### config.mk
export PLATFORM = asap7
export DESIGN_NAME = rom_boot_ctrl_flat
export DESIGN_NICKNAME = d
export VERILOG_FILES = /design/src/rtl/rom_boot_ctrl_if.sv /design/src/rtl/rom_boot_ctrl.sv /design/src/flat_wrapper.sv
export SDC_FILE = /design/constraint.sdc
export NUM_CORES = 1
export LEC_CHECK = 0
export BUFFER_PORTS_ARGS = -buffer_cell BUFx3_ASAP7_75t_R
export CAP_MARGIN = 20
export CORE_MARGIN = 1
export CORE_UTILIZATION = 48
export CORNER = BC
export CTS_CLUSTER_SIZE = 20
export DETAILED_ROUTE_END_ITERATION = 8
export HOLD_SLACK_MARGIN = 2.0
export PLACE_DENSITY_LB_ADDON = 0.15
export SYNTH_ARGS = -nofsm -noshare
export SYNTH_HDL_FRONTEND = slang
export SYNTH_SLANG_ARGS = --single-unit
### constraint.sdc
# times in ps, capacitances in fF
create_clock -name clk -period 300 [get_ports clk]
set_clock_uncertainty 20 [all_clocks]
set_input_delay 60 -clock clk [delete_from_list [all_inputs] [get_ports clk]]
set_output_delay 60 -clock clk [all_outputs]
set_load 3 [all_outputs]
### src/rtl/rom_boot_ctrl_if.sv
// ---------------------------------------------------------------------------
// rom_boot_ctrl_if
// Bundles the boot controller's three conversations into one interface:
//   loader stream : ld_valid, ld_data, ld_last in; ld_ready out
//   ROM port      : rom_write_enable, rom_addr, rom_wdata, rom_read_enable out
//   CPU port      : cpu_addr, cpu_read_enable, cpu_halt in; cpu_reset, cpu_go out
// The master modport is the controller itself. The slave modport is the
// surrounding loader / ROM / CPU environment.
// ---------------------------------------------------------------------------
interface rom_boot_ctrl_if;
  logic        ld_valid;
  logic [31:0] ld_data;
  logic        ld_last;
  logic        ld_ready;

  logic        rom_write_enable;
  logic [31:0] rom_addr;
  logic [31:0] rom_wdata;
  logic        rom_read_enable;

  logic [31:0] cpu_addr;
  logic        cpu_read_enable;
  logic        cpu_halt;
  logic        cpu_reset;
  logic        cpu_go;

  modport master (
    input  ld_valid, ld_data, ld_last, cpu_addr, cpu_read_enable, cpu_halt,
    output ld_ready, rom_write_enable, rom_addr, rom_wdata, rom_read_enable,
           cpu_reset, cpu_go
  );

  modport slave (
    output ld_valid, ld_data, ld_last, cpu_addr, cpu_read_enable, cpu_halt,
    input  ld_ready, rom_write_enable, rom_addr, rom_wdata, rom_read_enable,
           cpu_reset, cpu_go
  );
endinterface

### src/rtl/rom_boot_ctrl.sv
// ---------------------------------------------------------------------------
// rom_boot_ctrl
// Streams a program from a loader into the instruction ROM. It appends a
// zero terminator word unless the ROM filled up. It then holds the CPU in
// reset for RESET_HOLD cycles before letting it run. While the CPU runs, the
// ROM address and read strobe are handed straight through to the CPU.
//
// Ports:
//   clk, reset  : clock and synchronous active-high reset
//   start       : begin a (re)load; only honoured when idle or halted
//   bus         : loader / ROM / CPU signals (rom_boot_ctrl_if.master)
//   load_count  : words written by the last load, terminator excluded
//   err_full    : sticky, set when the ROM filled without ld_last
//   done        : high while the CPU is halted
// ---------------------------------------------------------------------------
module rom_boot_ctrl #(
  parameter int DEPTH      = 32,
  parameter int RESET_HOLD = 2
) (
  input  logic                   clk,
  input  logic                   reset,
  input  logic                   start,
  rom_boot_ctrl_if.master        bus,
  output logic [8:0]             load_count,
  output logic                   err_full,
  output logic                   done
);

  localparam int             PW       = $clog2(DEPTH);
  localparam logic [PW-1:0]  LastPtr  = PW'(DEPTH - 1);
  localparam logic [3:0]     HoldLast = 4'(RESET_HOLD - 1);

  typedef enum logic [2:0] {
    IDLE,
    LOAD,
    TERM,
    RELEASE,
    RUN,
    HALTED
  } state_t;

  state_t        state_q, state_d;
  logic [PW-1:0] wr_ptr_q, wr_ptr_d;
  logic [8:0]    load_count_q, load_count_d;
  logic          err_full_q, err_full_d;
  logic [3:0]    hold_q, hold_d;
  logic          wr_en_q, wr_en_d;
  logic [31:0]   wr_addr_q, wr_addr_d;
  logic [31:0]   wr_data_q, wr_data_d;
  logic [31:0]   ptr_addr;

  // Byte address of the word slot the write pointer currently names.
  assign ptr_addr = {{(30 - PW){1'b0}}, wr_ptr_q, 2'b00};

  assign load_count = load_count_q;
  assign err_full   = err_full_q;

  // All state registers. Reset also drops any ROM write that was staged on
  // the same edge, so an aborted load never lands a stray word.
  always_ff @(posedge clk) begin
    if (reset) begin
      state_q      <= IDLE;
      wr_ptr_q     <= '0;
      load_count_q <= '0;
      err_full_q   <= 1'b0;
      hold_q       <= '0;
      wr_en_q      <= 1'b0;
      wr_addr_q    <= '0;
      wr_data_q    <= '0;
    end else begin
      state_q      <= state_d;
      wr_ptr_q     <= wr_ptr_d;
      load_count_q <= load_count_d;
      err_full_q   <= err_full_d;
      hold_q       <= hold_d;
      wr_en_q      <= wr_en_d;
      wr_addr_q    <= wr_addr_d;
      wr_data_q    <= wr_data_d;
    end
  end

  // Next-state and output decode.
  // ROM writes are staged into wr_*_q, so every accepted word appears on the
  // ROM port one cycle after its handshake. Outside RUN the ROM port shows
  // the staged loader write. Inside RUN the CPU owns the address and read strobe.
  always_comb begin
    state_d              = state_q;
    wr_ptr_d             = wr_ptr_q;
    load_count_d         = load_count_q;
    err_full_d           = err_full_q;
    hold_d               = '0;
    wr_en_d              = 1'b0;
    wr_addr_d            = wr_addr_q;
    wr_data_d            = wr_data_q;

    bus.ld_ready         = 1'b0;
    bus.cpu_reset        = 1'b1;
    bus.cpu_go           = 1'b0;
    bus.rom_write_enable = wr_en_q;
    bus.rom_addr         = wr_addr_q;
    bus.rom_wdata        = wr_data_q;
    bus.rom_read_enable  = 1'b0;
    done                 = 1'b0;

    unique case (state_q)
      IDLE, HALTED: begin
        done = (state_q == HALTED);
        if (start) begin
          state_d      = LOAD;
          wr_ptr_d     = '0;
          load_count_d = '0;
          err_full_d   = 1'b0;
        end
      end

      LOAD: begin
        bus.ld_ready = 1'b1;
        if (bus.ld_valid) begin
          wr_en_d      = 1'b1;
          wr_addr_d    = ptr_addr;
          wr_data_d    = bus.ld_data;
          wr_ptr_d     = wr_ptr_q + 1'b1;
          load_count_d = load_count_q + 9'd1;
          // The last slot takes the final word, so no terminator fits.
          if (wr_ptr_q == LastPtr) begin
            state_d = RELEASE;
            if (!bus.ld_last) begin
              err_full_d = 1'b1;
            end
          end else if (bus.ld_last) begin
            state_d = TERM;
          end
        end
      end

      TERM: begin
        wr_en_d   = 1'b1;
        wr_addr_d = ptr_addr;
        wr_data_d = 32'h0;
        state_d   = RELEASE;
      end

      RELEASE: begin
        bus.cpu_go = 1'b1;
        hold_d     = hold_q + 4'd1;
        if (hold_q == HoldLast) begin
          hold_d  = '0;
          state_d = RUN;
        end
      end

      RUN: begin
        bus.cpu_go           = 1'b1;
        bus.cpu_reset        = 1'b0;
        bus.rom_write_enable = 1'b0;
        bus.rom_addr         = bus.cpu_addr;
        bus.rom_read_enable  = bus.cpu_read_enable;
        if (bus.cpu_halt) begin
          state_d = HALTED;
        end
      end

      default: begin
        state_d = IDLE;
      end
    endcase
  end

endmodule

### src/flat_wrapper.sv
// flat-port wrapper written by rule: the top's interface ports become plain ports
module rom_boot_ctrl_flat 
#(
  parameter int DEPTH      = 32,
  parameter int RESET_HOLD = 2
)
  (clk, reset, start, load_count, err_full, done, bus_ld_valid, bus_ld_data, bus_ld_last, bus_cpu_addr, bus_cpu_read_enable, bus_cpu_halt, bus_ld_ready, bus_rom_write_enable, bus_rom_addr, bus_rom_wdata, bus_rom_read_enable, bus_cpu_reset, bus_cpu_go);
  rom_boot_ctrl_if bus_i ();
  input  logic clk;
  input  logic reset;
  input  logic start;
  output logic [8:0] load_count;
  output logic err_full;
  output logic done;
  input wire logic [$bits(bus_i.ld_valid)-1:0] bus_ld_valid;
  input wire logic [$bits(bus_i.ld_data)-1:0] bus_ld_data;
  input wire logic [$bits(bus_i.ld_last)-1:0] bus_ld_last;
  input wire logic [$bits(bus_i.cpu_addr)-1:0] bus_cpu_addr;
  input wire logic [$bits(bus_i.cpu_read_enable)-1:0] bus_cpu_read_enable;
  input wire logic [$bits(bus_i.cpu_halt)-1:0] bus_cpu_halt;
  output wire logic [$bits(bus_i.ld_ready)-1:0] bus_ld_ready;
  output wire logic [$bits(bus_i.rom_write_enable)-1:0] bus_rom_write_enable;
  output wire logic [$bits(bus_i.rom_addr)-1:0] bus_rom_addr;
  output wire logic [$bits(bus_i.rom_wdata)-1:0] bus_rom_wdata;
  output wire logic [$bits(bus_i.rom_read_enable)-1:0] bus_rom_read_enable;
  output wire logic [$bits(bus_i.cpu_reset)-1:0] bus_cpu_reset;
  output wire logic [$bits(bus_i.cpu_go)-1:0] bus_cpu_go;
  assign bus_i.ld_valid = bus_ld_valid;
  assign bus_i.ld_data = bus_ld_data;
  assign bus_i.ld_last = bus_ld_last;
  assign bus_i.cpu_addr = bus_cpu_addr;
  assign bus_i.cpu_read_enable = bus_cpu_read_enable;
  assign bus_i.cpu_halt = bus_cpu_halt;
  assign bus_ld_ready = bus_i.ld_ready;
  assign bus_rom_write_enable = bus_i.rom_write_enable;
  assign bus_rom_addr = bus_i.rom_addr;
  assign bus_rom_wdata = bus_i.rom_wdata;
  assign bus_rom_read_enable = bus_i.rom_read_enable;
  assign bus_cpu_reset = bus_i.cpu_reset;
  assign bus_cpu_go = bus_i.cpu_go;
  rom_boot_ctrl #(.DEPTH(DEPTH), .RESET_HOLD(RESET_HOLD)) u_core (.clk(clk), .reset(reset), .start(start), .bus(bus_i), .load_count(load_count), .err_full(err_full), .done(done));
endmodule
### After elaboration in Yosys (flattened, before gate mapping)

Cells that the tools add are included.
Widths: inputs -> output; s select.

| operators by class | value |
|---|---|
| $mul | 0 |
| shift-type cells | 0 |
| multiplexer cells | 31 |
| reductions and logical operators | 10 |
| add/sub/neg operators | 3 |
| bitwise gates (word level) | 1 |
| divide/modulo/power cells | 0 |
| order comparisons | 0 |
| equality and inequality tests | 14 |

Operators with widths:

| kind | number |
|---|---|
| $pmux 32 s2 | 2 |
| $mux 32 | 3 |
| $mux 3 | 6 |
| $mux 9 | 2 |
| $pmux 9 s2 | 1 |
| $pmux 3 s5 | 1 |
| $mux 1 | 11 |
| $mux 5 | 2 |
| $pmux 5 s2 | 1 |
| $reduce_and 5->1 | 2 |
| $add 9x1->9 const B | 1 |
| $ne 2x2->1 const B | 4 |
| $eq 3x2->1 const B | 2 |
| $eq 3x3->1 const B | 2 |
| $add 5x1->5 const B | 1 |
| $eq 5x5->1 const B | 1 |
| $add 4x1->4 const B | 1 |
| $eq 4x1->1 const B | 1 |
| $ne 2x1->1 const B | 2 |
| $pmux 1 s2 | 2 |
| $reduce_bool 2->1 | 2 |
| $reduce_or 2->1 | 2 |
| $eq 3x1->1 const B | 1 |
| $logic_not 3->1 | 1 |
| other kinds (5) | 5 |

| storage, ports and cells | value |
|---|---|
| bits in writable memories | 0 |
| logic and storage cells | 67 |
| memories | 0 |
| bits in registers | 87 |
| bits in latches | 0 |
| bits in read-only memories | 0 |

### Logic depth before layout (Yosys ltp)

Gate-level depths: netlist of run 1.

| logic depth | value |
|---|---|
| depth after elaboration | 4 |
| depth in mapped cells | 8 |

### Worst setup path before layout of run 1

No wires, ideal clock.

| timing path | value |
|---|---|
| kind | register to output |
| start point | register u_core.state_q[2] |
| end point | output port bus_rom_addr[12] |
| stages on the path, launching flop included | 6 |
| data arrival time | 162.9 ps |
| slack | 57.1 ps |
| cell sequence | DFFHQNx1 -> INVx4 -> AND3x4 -> BUFx2 -> BUFx2 -> AND2x2 |

| between the ends | value |
|---|---|
| longest elaborated chain between the ends | 2 |

Ends and longest elaborated chain:

| what | line | RTL |
|---|---|---|
| from (decl) | rom_boot_ctrl.sv:42 | `state_t state_q, state_d;` |
| from (signal assigned) | rom_boot_ctrl.sv:71 | `state_q <= state_d;` |
| $eq 3x3->1 | rom_boot_ctrl.sv:105 | `unique case (state_q)` |
| $mux 32 | rom_boot_ctrl.sv:105 |  |
| to (decl) | flat_wrapper.sv:23 | `output wire logic [$bits(bus_i.rom_addr)-1:0] bus_rom_addr;` |

No other way between the ends.

### Worst setup path after layout of run 1

| timing path | value |
|---|---|
| start point | register u_core.state_q[0] |
| end point | output port bus_rom_addr[3] |

The elaborated chain is that of the path after synthesis.

==> results of run 1 <==
## worst max-delay path, stage by stage, from the launching register on
cell and delay [ps]:
DFFHQNx2 60, AND3x4 45, NOR2x1 13, AO21x1 17, BUFx3 15
## sequential cells by signal (all words and copies together) (netlist names)
name and cells:
u_core.bus.rom_wdata 32, u_core.err_full 1, u_core.hold_q 4, u_core.load_count 9
u_core.state_q 3, u_core.wr_addr_q 5, u_core.wr_en_q 1, u_core.wr_ptr_q 5
## cells in the final DEF, fill, tap and decap left out, types with 2 or more instances in the layout
cell and n:
AND3x1 6, AO22x2 2, INVx1 55, AO21x2 2, XOR2x2 2, OR3x1 9
OAI21x1 3, OR5x1 2, BUFx3 155, BUFx24 2, NAND2x1 11, DFFHQNx1 58
AND5x1 5, BUFx12 2, OA211x2 12, AND2x2 38, AOI21x1 3, AO21x1 12
AND4x1 2, NOR2x1 15, INVx4 2, AO32x1 32, INVx5 2, DFFHQNx2 2
AO31x2 7, BUFx2 41, OR4x1 4
## logic make-up (layout without fill, tap and decap cells)
| logic type | after synthesis | after routing | synth area share |
|---|---|---|---|
| AO/OA/AOI/OAI | 77 | 77 | 0.2318 |
| flip-flops | 60 | 60 | 0.4246 |
| buffers and inverters | 81 | 263 | 0.1100 |
| AND/OR/NAND/NOR | 98 | 98 | 0.2219 |
| XOR/XNOR | 3 | 3 | 0.01168 |
## worst paths after layout
check,end,start,depth (start not counted)
max reg2reg,u_core.bus.rom_wdata[5]$_SDFFE_PP0P_,u_core.state_q[1]$_SDFFE_PP0P_,6
max,bus_rom_addr[3],u_core.state_q[0]$_SDFFE_PP0P_,4
min,u_core.err_full$_SDFFE_PP0P_,bus_ld_last,3
min reg2reg,u_core.err_full$_SDFFE_PP0P_,u_core.err_full$_SDFFE_PP0P_,1
## timing repair
action | 4_1_cts | 5_1_grt
hold buffers | 18 | 14
setup buffers | 0 | 1
endpoints found under the hold margin | 18 | 14
resized for setup | 0 | 2
endpoints found under the setup margin | 0 | 25
## routing by layer
metal / vias to the layer above / GRT usage / routed length [um] / share of wire
M1: 1451 / - / - / -
M2: 1785 / 0.2236 / 377 / 0.38
M3: 255 / 0.1562 / 415 / 0.42
M4: 76 / 0.03972 / 135 / 0.14
M5: 0 / 0.03519 / 52 / 0.053
M6: 0 / 0 / 0 / 0
M7: - / 0 / 0 / 0
## metrics by stage
step	hold WS (ps)	utilization
6_report	9.627	0.7073
5_1_grt	6.788	0.7073
4_1_cts	2.102	0.6938
3_5_place_dp	16.81	0.6486
3_3_place_gp	16.26	0.6486
2_1_floorplan	15.20	-
## power by group through the flow
stage	combinational [mW]	clock [mW]	sequential, mW
2_1_floorplan	0.424	0	0.412
3_5_place_dp	0.560	0	0.423
6_report	0.574	0.312	0.409
4_1_cts	0.566	0.314	0.410
3_3_place_gp	0.557	0	0.423
5_1_grt	0.598	0.324	0.412
## synth_stat cells, types with 2 or more instances
| cell | n |
|---|---|
| OR4x1 | 4 |
| OR5x1 | 2 |
| BUFx2 | 15 |
| XOR2x2 | 2 |
| AO32x1 | 32 |
| OR3x1 | 9 |
| NOR2x1 | 15 |
| INVx1 | 55 |
| AO21x2 | 2 |
| AO31x2 | 7 |
| AO21x1 | 12 |
| NAND2x1 | 11 |
| OAI21x1 | 3 |
| BUFx6f | 2 |
| INVx4 | 2 |
| OA211x2 | 12 |
| AND3x1 | 6 |
| BUFx3 | 5 |
| DFFHQNx1 | 60 |
| AND5x1 | 5 |
| AOI21x1 | 3 |
| AND2x2 | 38 |
| AND4x1 | 2 |
| AO22x2 | 2 |
## layout make-up
cell class                 instances  area (um2)
inverter                          59       2.712
multi-input combinational        178       19.17
sequential                        60       17.53
timing repair buffer             188       16.04
clock buffer                      13       1.997
fill                             434       24.82
tap                               68       1.983
clock inverter                     3      0.5249
==> metrics.md, run 1 <==
| Metric | Value |
|---|---|
| Mapped Area | 41.20 um2 |
| Top_reg_cell synth | DFFHQNx1 |
| Detail Route Antenna Nets | 0 |
| Cell Pwr Density | 21590 nW/um2 |
| Number of max-cap violations | 0 |
| Seq/Total Area, Yosys | 0.4246 |
| I/O pins | 151 |
| Worst slew pin tran | just under 100 ps |
| Post-route cell area | between 50 and 60 um2 |
| Placed cell area | 54.98 um2 |
| Worst rel slew slack | 0.6952 |
| Placed cells | 520 |
| Crit path launch type | flip-flop |
| Num CTS Buffers | 9 |
| Residual DRC | 0 |
| RSZ-0062 raised after global routing | false |
| # clock sinks | 60 |
| Clock Power Share | 0.241 |
| Top cells by area, synth | DFFHQNx1 42%, AO32x1 9.1%, AND2x2 8.1% |
| Run status | complete, no violations |
| Dpl hpwl | 729.2 um |
| Peak supply drop | 0.006081 V |
| Final min period | between 200 and 300 ps |
| Final net count | 567 |
| Drt wl/cell | approximately 1.7 um |
| Synth warnings | 1 |
| Switching share of total power | 0.3578 |
| Area grow syn2layout | 45.51% |
| Vias in the first global route | between 3000 and 4000 |
| Core area | around 85 um2 |
| Syn Area/Cell | roughly 0.13 um2 |
| Chip width | 11.26 um |
| Final hold violation count | 0 |
| Number of vias per cell | roughly 6.3 |
| Antenna cell count | 0 |
| Clk Latency, worst-skew pair | 46 ps |
| Crit path kind | reg -> out |
| Largest net degree at the start of global routing | 41 |
| Library cells used by synthesis | 37 |
| Final Cycle Share | 0.9548 |
| Setup TNS | 0 ps |
| Initial core utilization | 0.4861 |
| Htree depth | 3 |
| Die Area | 126.9 um2 |
| Combinational cell fraction of total power | 0.443 |
| DR vias | between 3000 and 4000 |
| Count of input and output buffers | 150 |
| Clk slew on worst S/H paths | 26 ps |
| First-pass GRT wire length | 1516 um |
| Slew Limit Fails | 0 |
| Post-synthesis register bit count | 60 |
| Clk buf depth | 2 |
| P_leak | ~40 nW |
| Synth top area share | 0.4246 |
| Final WS setup | 13.56 ps |
| Mapped Cells | 319 |
| Pre-CTS worst setup slack | 55.94 ps |
| Cell taking the most area after synthesis | DFFHQNx1 |
| GR Overflow Total | 0 |
| Power Total | ~1.3 mW |
| FFs w/ async S/R, synth | 0 |
| Clock Tree Root | BUFx2 |
| Final setup vio count | 0 |
| Psw | ~0.46 mW |
| CP Data Required Time | 220 ps |
| Max Freq | 3491 MHz |
| Critical Path Sink Type | output port |
| Syn Nets | 390 |
| Flop-to-flop setup slack | 57 ps |
| GP Congestion | 0.5172 |
| Layout cell share with drive strength beyond 1 | 0.5609 |
| Hold crit path type | in -> reg |
| DRT iter0 DRCs | 150 |
| Total Routing Usage GR | 0.09178 |
| Crit path arrival time | 206 ps |
| DIE HEIGHT | 11.26 um |
| DRT Pass-1 Iters | 3 |
| Power Internal | 0.8313 mW |
| Reg power frac | 0.316 |
| Crit-path max FO | 40 |
| # rows | 34 |
| WL final | 981 um |
| CTS tree | done |
| Final Non-Filler Cells | 569 |
No activity file was read; power rests on OpenSTA's default activity.
==> inputs of run 2 (changes only) <==
BUFFER_PORTS_ARGS = -buffer_cell BUFx2_ASAP7_75t_R   (was -buffer_cell BUFx3_ASAP7_75t_R)
==> metrics.md, run 2 (synthesis results as in run 1) <==
| Metric | Value |
|---|---|
| RSZ-0062 raised after global routing | false |
| Residual DRC | 0 |
| Cell family contributing the most delay on the critical path | flip-flops |
| DIE HEIGHT | 11.26 um |
| P_leak | 36.53 nW |
| Count of input and output buffers | 150 |
| Most frequent cells in the layout | 190 x BUFx2, 59 x DFFHQNx1, 55 x INVx1, 38 x AND2x2, 32 x AO32x1 |
| CTS tree | done |
| Crit path buf inv count | 2 |
| GR Overflow Total | 0 |
| Final setup vio count | 0 |
| Crit path launch type | flip-flop |
| Final net count | 567 |
| Hold wc startpoint | bus_ld_data[6] |
| GP Congestion | 0.5149 |
| Drt wl/cell | ~1.8 um |
| Flop-to-flop setup slack | 53 ps |
| Reg-to-Reg End | u_core.wr_addr_q[3]$_SDFFE_PP0P_ |
| Reg2Reg Depth | 6 |
| Number of vias per cell | 6.344 |
| Post-route cell area | 57.28 um2 |
| Final Cycle Share | 0.9413 |
| Max FFs per register | 32 |
| Antenna cell count | 0 |
| Fill cells | 453 |
| Pre-CTS worst setup slack | 52.96 ps |
| Run status | complete, no violations |
| # rows | 34 |
| Reg area | 17.51 um2 |
| Clk buf depth | 2 |
| Detail Route Antenna Nets | 0 |
| DRT iter0 DRCs | 86 |
| Vias in the first global route | 3249 |
| # clock sinks | 60 |
| DR vias | 3610 |
| Largest net degree at the start of global routing | 44 |
| FF-to-FF Start | u_core.state_q[1]$_SDFFE_PP0P_ |
| WHS Path Cells | 2 |
| First-pass GRT wire length | 1476 um |
| Number of max-cap violations | 0 |
| Crit-path max FO | 20 |
| Final hold violation count | 0 |
| Max Freq | 3541 MHz |
| Worst rel slew slack | 0.7641 |
| Dpl hpwl | 739.6 um |
| Final min period | 282.4 ps |
| Critical Path, Cell by Cell | INVx4 -> AND3x4 -> NOR2x1 -> AO21x1 -> BUFx2 |
| Layout cell share with drive strength beyond 1 | 0.5589 |
| Placed cell area | 52.82 um2 |
| Clk Latency, worst-skew pair | 46 ps |
| CP Data Required Time | 220 ps |
| Htree depth | 3 |
| Multi-input combinational cell area | 19.38 um2 |
| Peak supply drop | 0.005822 V |
| WL final | 1002 um |
| Setup TNS | 0 ps |
| Core area | 84.77 um2 |
| WHS | 5.399 ps |
| Total Routing Usage GR | 0.09076 |
| Initial core utilization | 0.4861 |
| Commonest non-fill, non-tap cell in the layout | BUFx2 |
| Final WS setup | 17.62 ps |
| Area grow syn2layout | 39.03% |
| Critical Path Max Stage Delay | slightly below 60 ps |
| Clock Tree Root | BUFx2 |
| I/O pins | roughly 150 |
| Cell Pwr Density | 21270 nW/um2 |
| DRT Pass-1 Iters | 3 |
| Die Area | 126.9 um2 |
| Chip width | 11.26 um |
| Hold crit path type | in -> reg |
| Hold path endpoint | u_core.bus.rom_wdata[6]$_SDFFE_PP0P_ |
| Crit path arrival time | 202 ps |
| Slowest stage cell on the critical path | DFFHQNx2 |
| Clk slew on worst S/H paths | 26 ps |
| Worst slew pin tran | 75.47 ps |
| Slew Limit Fails | 0 |
| Num CTS Buffers | 9 |
| Critical Path Sink Type | output port |
| Crit path kind | reg -> out |
==> run 2: worst max path at each step <==
stage,startpoint,to,depth (start not counted)
finish,u_core.state_q[2]$_SDFFE_PP0P_,bus_rom_addr[5],5
global route,u_core.state_q[2]$_SDFFE_PP0P_,bus_rom_addr[2],5
global placement,u_core.state_q[2]$_SDFFE_PP0P_,bus_rom_addr[2],5
floorplan,u_core.state_q[2]$_SDFFE_PP0P_,bus_rom_addr[12],5
CTS,u_core.state_q[2]$_SDFFE_PP0P_,bus_rom_addr[2],5
detailed placement,u_core.state_q[2]$_SDFFE_PP0P_,bus_rom_addr[2],5
==> run 2: report_power, final <==
group | switching, mW | internal, mW
clock network | 0.129 | 0.141
logic | 0.305 | 0.238
registers | 0.0302 | 0.375
==> run 2: cell type report <==
type | count | area share
clock buffers | 12 | 0.02723
flip-flops and latches | 60 | 0.3057
well taps | 68 | 0.03461
repair buffers | 187 | 0.2395
multi-input cells | 179 | 0.3383
inverters | 59 | 0.04734
clock inverters | 4 | 0.007381
==> run 2: routing by layer <==
layer / up-vias / routed length (um) / track usage
M1: 1453 / - / -
M2: 1794 / 377 / 0.2109
M3: 286 / 417 / 0.1582
M4: 77 / 141 / 0.03907
M5: 0 / 65 / 0.04155
M6: 0 / 0 / 0
M7: - / 0 / 0
==> run 2: per-stage QoR <==
stage / util / power (mW) / instances
final: 0.6758 / 1.219 / 569
after global routing: 0.6758 / 1.257 / 569
after CTS: 0.6545 / 1.208 / 546
after detailed placement: 0.6232 / 0.9437 / 521
after global placement: 0.6232 / 0.9412 / 521
after floorplan: - / 0.8355 / 319
==> run 2: timing repair <==
action | in CTS | in global routing
endpoints found under the setup margin | 2 | 5
gates cloned | 0 | 1
hold buffers | 9 | 22
endpoints found under the hold margin | 9 | 22
setup buffers | 0 | 0
pin swaps | 0 | 0
gates resized for setup | 1 | 1
